===== config.mk =====
export PLATFORM = asap7
export DESIGN_NAME = rst_seq
export DESIGN_NICKNAME = d
export VERILOG_FILES = /design/src/rtl/rst_seq.sv
export SDC_FILE = /design/constraint.sdc
export NUM_CORES = 1
export LEC_CHECK = 0
export BUFFER_PORTS_ARGS = -buffer_cell BUFx3_ASAP7_75t_R
export CAP_MARGIN = 5
export CORE_AREA = 2 2 6.9 8.3
export CORNER = WC
export DETAILED_ROUTE_END_ITERATION = 8
export DIE_AREA = 0 0 8.9 10.3
export GPL_ROUTABILITY_DRIVEN = 0
export PLACE_DENSITY = 0.68
export RECOVER_POWER = 100
export SETUP_SLACK_MARGIN = 2.0
export SYNTH_ARGS = -nofsm -noshare
export SYNTH_HDL_FRONTEND = slang
export SYNTH_SLANG_ARGS = --single-unit
export TNS_END_PERCENT = 50

===== constraint.sdc =====
# times in ps, capacitances in fF
create_clock -name clk -period 465 [get_ports clk]
set_input_delay 93 -clock clk [delete_from_list [all_inputs] [get_ports clk]]
set_output_delay 93 -clock clk [all_outputs]
set_load 3 [all_outputs]

===== src/rtl/rst_seq.sv =====
// Reset sequencer: holds N_CH active-low resets low for MIN_ASSERT cycles,
// then releases them one by one every GAP cycles. Any ext_rst/sw_req request
// re-enters the hold phase and records its cause.
module rst_seq #(
  parameter int unsigned N_CH        = 4,
  parameter int unsigned SYNC_STAGES = 2,
  parameter int unsigned MIN_ASSERT  = 16,
  parameter int unsigned GAP         = 8
) (
  input  logic            clk,
  input  logic            rst,
  input  logic            ext_rst,
  input  logic            sw_req,
  output logic [N_CH-1:0] rstbs,
  output logic            ready,
  output logic [1:0]      cause
);

  localparam int unsigned CNT_MAX = (MIN_ASSERT > GAP) ? MIN_ASSERT : GAP;
  localparam int unsigned CNT_W   = $clog2(CNT_MAX + 1);
  localparam int unsigned IDX_W   = $clog2(N_CH + 1);

  typedef enum logic [1:0] {
    HOLD    = 2'd0,
    RELEASE = 2'd1,
    RUN     = 2'd2
  } state_t;

  state_t                 state_q;
  logic [CNT_W-1:0]       cnt_q;
  logic [IDX_W-1:0]       idx_q;
  logic [N_CH-1:0]        rstbs_q;
  logic [N_CH-1:0]        rstbs_d;
  logic                   ready_q;
  logic [1:0]             cause_q;
  logic [SYNC_STAGES-1:0] sync_q;
  logic                   ext_s;
  logic                   req;

  assign ext_s = sync_q[SYNC_STAGES-1];
  assign req   = ext_s | sw_req;

  // Synchronise the asynchronous external reset request into clk
  always_ff @(posedge clk) begin
    if (rst) begin
      sync_q <= '0;
    end else begin
      sync_q <= {sync_q[SYNC_STAGES-2:0], ext_rst};
    end
  end

  // Current release mask with the channel at idx_q added
  always_comb begin
    rstbs_d = rstbs_q;
    for (int i = 0; i < N_CH; i++) begin
      if (idx_q == IDX_W'(i)) begin
        rstbs_d[i] = 1'b1;
      end
    end
  end

  // Sequencer FSM with registered outputs
  always_ff @(posedge clk) begin
    if (rst) begin
      state_q <= HOLD;
      cnt_q   <= '0;
      idx_q   <= '0;
      rstbs_q <= '0;
      ready_q <= 1'b0;
      cause_q <= 2'b00;
    end else begin
      case (state_q)
        HOLD: begin
          if (req) begin
            cnt_q <= '0;
          end else if (cnt_q == CNT_W'(MIN_ASSERT - 1)) begin
            state_q <= RELEASE;
            cnt_q   <= '0;
            idx_q   <= '0;
          end else begin
            cnt_q <= cnt_q + CNT_W'(1);
          end
        end
        RELEASE: begin
          if (req) begin
            state_q <= HOLD;
            rstbs_q <= '0;
            ready_q <= 1'b0;
            cnt_q   <= '0;
            cause_q <= {sw_req, ext_s};
          end else if (cnt_q == CNT_W'(GAP - 1)) begin
            rstbs_q <= rstbs_d;
            idx_q   <= idx_q + IDX_W'(1);
            cnt_q   <= '0;
            if (idx_q == IDX_W'(N_CH - 1)) begin
              ready_q <= 1'b1;
              state_q <= RUN;
            end
          end else begin
            cnt_q <= cnt_q + CNT_W'(1);
          end
        end
        RUN: begin
          if (req) begin
            state_q <= HOLD;
            rstbs_q <= '0;
            ready_q <= 1'b0;
            cnt_q   <= '0;
            cause_q <= {sw_req, ext_s};
          end
        end
        default: begin
          state_q <= HOLD;
          rstbs_q <= '0;
          ready_q <= 1'b0;
          cnt_q   <= '0;
        end
      endcase
    end
  end

  assign rstbs = rstbs_q;
  assign ready = ready_q;
  assign cause = cause_q;

endmodule


=== Yosys cells after proc, flatten, opt, wreduce, memory -nomap -nowiden ===
Index checks and enable logic that the tools add are counted.

* Output and inout port bits: 7
* Input bits: 4
* Flip-flop bits (word level): 19
* Logic and storage cells: 72

* Bitwise operators: 2
* Reductions and logical operators: 11
* Multiplexer cells: 30
* $add $sub $neg: 2
* Equal/unequal tests: 17

{| class="wikitable"
|+ Operators with widths
! operator !! number
|-
| 2-to-1 mux 5 bit || 5
|-
| AND reduction 4 bit || 4
|-
| != test 3 bit, second input constant || 5
|-
| case mux 5 bit (3 select lines) || 1
|-
| 2-to-1 mux 2 bit || 6
|-
| 2-to-1 mux 3 bit || 4
|-
| 2-to-1 mux 4 bit || 3
|-
| case mux 4 bit (3 select lines) || 1
|-
| != test 2 bit, second input constant || 5
|-
| AND reduction 5 bit || 2
|-
| 2-to-1 mux 1 bit || 7
|-
| == test 3 x 2 -> 1 bit, second input constant || 2
|-
| case mux 2 bit (3 select lines) || 1
|-
| case mux 3 bit (2 select lines) || 1
|-
| adder 5 x 1 -> 5 bit, second input constant || 1
|-
| == test 5 x 3 -> 1 bit, second input constant || 1
|-
| == test 5 x 4 -> 1 bit, second input constant || 1
|-
| adder 3 x 1 -> 3 bit, second input constant || 1
|-
| == test 3 x 1 -> 1 bit, second input constant || 1
|-
| zero test 3 bit || 1
|-
| case mux 1 bit (3 select lines) || 1
|-
| == test 2 x 1 -> 1 bit, second input constant || 1
|-
| == test 2 bit, second input constant || 1
|-
| zero test 2 bit || 1
|-
| other kinds (5) || 5
|}

=== Logic depth before layout (Yosys ltp) ===
* Depth after elaboration: 5
* Mapped depth: 6
* Mapped depth without buffers: 5

=== Worst setup path after synthesis ===
Ideal clock, no wire load.

* Kind: reg2reg
* Start point: register cnt_q[0]
* End point: register rstbs_q[0], in the netlist rstbs[0]
* Data arrival time: 314.8 ps
* Setup time: 29.9 ps
* Cell stages (with the launch flop): 6
* Buffers on the path: 0
* Setup slack: 120.3 ps
* Data required time: 435.1 ps
* Cell sequence: DFFHQNx1 > OR2x2 > OR4x1 > AO211x2 > AO21x1 > AOI21x1

* Longest elaborated chain between the ends: 3

{| class="wikitable"
|+ Ends and longest elaborated chain
! item !! line !! text
|-
| start, declared || 30 || <nowiki>logic [CNT_W-1:0] cnt_q;</nowiki>
|-
| start signal, assigned || 81 || <nowiki>cnt_q <= cnt_q + CNT_W'(1);</nowiki>
|-
| start signal, assigned || 100 || <nowiki>cnt_q <= cnt_q + CNT_W'(1);</nowiki>
|-
| == test 5 x 3 -> 1 bit || 91 || <nowiki>end else if (cnt_q == CNT_W'(GAP - 1)) begin</nowiki>
|-
| != test 3 bit (no source line) || -- ||
|-
| AND reduction 4 bit (no source line) || -- ||
|-
| end signal, assigned || 92 || <nowiki>rstbs_q <= rstbs_d;</nowiki>
|-
| end, declared || 32 || <nowiki>logic [N_CH-1:0] rstbs_q;</nowiki>
|}

No other way between the ends.
A chain may end at the register's enable or synchronous reset.

=== Worst setup path in the final report ===
* Start point: register cnt_q[0]
* End point: register rstbs_q[1], in the netlist rstbs[1]

Same word-level chain as after synthesis.

==> out/metrics.yaml <==
rsz0062_at_grt: "no"
ys.flop_type: "DFFHQNx1"
viasPerCell: 5.948
insertion_delay_ps: 67
post-place-ws_ps: 77.49
cts.repair.resized: 0
nets: 133
holdBufCountCts: 0
maxCapViolations: 0
cts_sinks: 18
core_area_sq_um: 28.55
hpwl_um: 190.9
cts_tree: "done"
h-tree-depth: 1
drc_errors: 0
p_comb_share_pct: 6.8
rows: 22
syn_area_sq_um: 14.33
ys_ff_latch: 18
switching_power_uw: 14.24
cts_setup_buffers: 0
path_clk_slew_ps: 50
path_buf_inv: 0
cts_root_buf: "BUFx2"
dr_wl_m3_um: 126
start_util_pct: 50.20
grt_max_degree: 12
setup_ws_ps: 98.98
arrival_ps: 412
worstPathRequired_ps: 511
drtIter0Drc: 12
maxSlewViolCount: 0
grtUsagem3_pct: 6.874
wl_m2_um: 91
die_x_um: 8.900
synth.net_count: 123
critical_path.top_delay_family: "simple AND/OR/NAND/NOR gates"
p_leak_uw: 0.2057
cts_buffers: 3
clock_power_share_pct: 32.5
slowest_stage: "DFFHQNx1"
grt_pass1_vias: 994
clock-skew-final_ps: 5.740
syn_inst: 119
yosysWarnings: 1
area_growth_pct: 13.43
end_kind: "flop"
status: "completed"
setup_viol: 0
tightest_slew_ps: 101.9
layout_min_cycle_time_ps: 366.0
cp-start-kind: "flop"
first_pass_iters: 3
overflow: 0
finalHoldViolCount: 0
die_h_um: 10.30
grtUsageTotal_pct: 3.341
grt_use_m2_pct: 6.835
cts_buffer_depth: 2
vias: 1023
grt_pass1_wl_um: 413
crit_type: "reg2reg"
postRouteAntennaNets: 0
wl_um: 241
fin_tns_setup_ps: 0
cellPowerDensity_mw_per_mm2: 3709
utilization_pct: 56.95
vdd.ir_drop.worst_mv: 1.960
grt_busiest_layer: "M3"
drive_gt1_share_pct: 27.34
portBuffers: 10
max_freq_mhz: 2732
dieArea_sq_um: 91.67
diodes: 0
wl_per_cell_um: 1.401
m4_usage_pct: 0.9883
p_int_uw: 45.85
io_pins: 11
crit_chain: "OR2x2 > OR4x1 > AO211x2 > AO21x1 > AOI21x1"
swShare_pct: 23.61
seq_power_share_pct: 60.8
fin_crit_sh_pct: 78.71
max_slew_margin_pct: 68.16
ys_types: 28
crit_fanout: 6
ys_seq_area_share_pct: 36.62
synth_area_per_cell_sq_um: 0.1204
crit_path_max_incr_delay_ps: 115
ys_async_sr_fraction_pct: 0
hold_path.class: "in2reg"
m4WireLength_um: 15
## state kept, by name (all words and copies together), names as in the netlist
| name | cells |
|---|---|
| cause | 2 |
| cnt_q | 5 |
| idx_q | 3 |
| rstbs | 4 |
| state_q | 2 |
| sync_q | 2 |
## routing by layer
metal  vias up  part of all wire (%)
M1         418                     -
M2         553                    38
M3          42                    52
M4          10                   6.2
M5           0                   3.3
M6           0                     0
M7           -                     0
## final timing paths
check / to / slack [ps] / from / depth (start not counted)
min: sync_q[0] / 45 / ext_rst / 2
min reg2reg: sync_q[1] / 73 / sync_q[0] / 1
max reg2reg: rstbs[1] / 99 / cnt_q[0] / 5
max: rstbs[1] / 99 / cnt_q[0] / 5
## cells by family (layout without fill, tap and decap cells)
| kind of cell | after synthesis | after routing | synth area share [%] |
|---|---|---|---|
| AOI/OAI and AO/OA | 32 | 32 | 24.72 |
| xor gates and xnor gates | 1 | 1 | 1.119 |
| adders and majority gates | 1 | 1 | 0.9156 |
| buffers and inverters | 23 | 32 | 8.240 |
| DFF | 18 | 18 | 36.62 |
| and+or+nand+nor | 44 | 44 | 28.38 |
## layout make-up
class,instances,area (sq um)
Inverter,18,0.7873
Clock buffer,4,0.3353
Sequential cell,18,5.249
Multi-Input combinational cell,78,7.844
Tap cell,44,1.283
Timing Repair Buffer,10,0.7582
Fill cell,172,12.29
## stage by stage
step | cell area (sq um) | total power, uW | std cells | hold WS [ps]
after global routing | 16.26 | 61.82 | 172 | 40.07
final | 16.26 | 60.29 | 172 | 45.19
after CTS | 16.43 | 60.50 | 172 | 44.40
after detailed placement | 16.10 | 42.33 | 168 | 73.59
after global placement | 16.10 | 42.31 | 168 | 72.01
after floorplan | 14.33 | 41.52 | 119 | 71.70
## synthesized netlist by cell type (3+ instances only)
cell type / count / area share, %
OR2x2: 4 / 2.4
AND2x2: 9 / 5.5
OR3x1: 5 / 3.1
DFFHQNx1: 18 / 37
AND3x1: 4 / 2.4
AOI21x1: 8 / 6.5
BUFx2: 3 / 1.5
NOR2x1: 6 / 3.7
AO21x1: 14 / 8.5
NAND2x1: 8 / 4.9
INVx1: 18 / 5.5
## cell usage in the layout, fill, tap and decap left out
cell type / netlist / final
AOI21x1: 8 / 8
AND4x1: 2 / 2
XOR2x2: 1 / 1
OA21x2: 2 / 2
NOR2x1: 6 / 7
AND5x1: 1 / 1
NAND2x1: 8 / 8
BUFx2: 3 / 11
OR4x1: 1 / 1
AO32x1: 2 / 2
AO211x2: 1 / 1
MAJx2: 1 / 1
AO22x1: 1 / 1
AOI22x1: 1 / 1
AOI211x1: 1 / 1
DFFHQNx1: 18 / 18
AO21x1: 14 / 14
AO221x1: 1 / 1
OR4x2: 1 / 1
AND2x2: 9 / 9
OAI21x1: 1 / 1
AND3x1: 4 / 4
OR2x2: 4 / 4
AND4x2: 2 / 2
BUFx3: 2 / 2
BUFx4f: 0 / 1
INVx1: 18 / 18
OR3x1: 5 / 5
## power by group through the flow
stage          clock network (uW)  registers (uW)  logic, uW
3_3_place_gp                    0            38.2       4.11
4_1_cts                      19.7            36.6       4.14
3_5_place_dp                    0            38.2       4.12
6_report                     19.6            36.6       4.07
2_1_floorplan                   0            38.2       3.36
5_1_grt                      20.8            36.7       4.30
## worst register-to-register path: stages, from the launching register on
cell and delay (ps):
DFFHQNx1 115, OR2x2 56, OR4x1 72, AO211x2 47, AO21x1 37, AOI21x1 18
(Power assumes the default switching activity.)
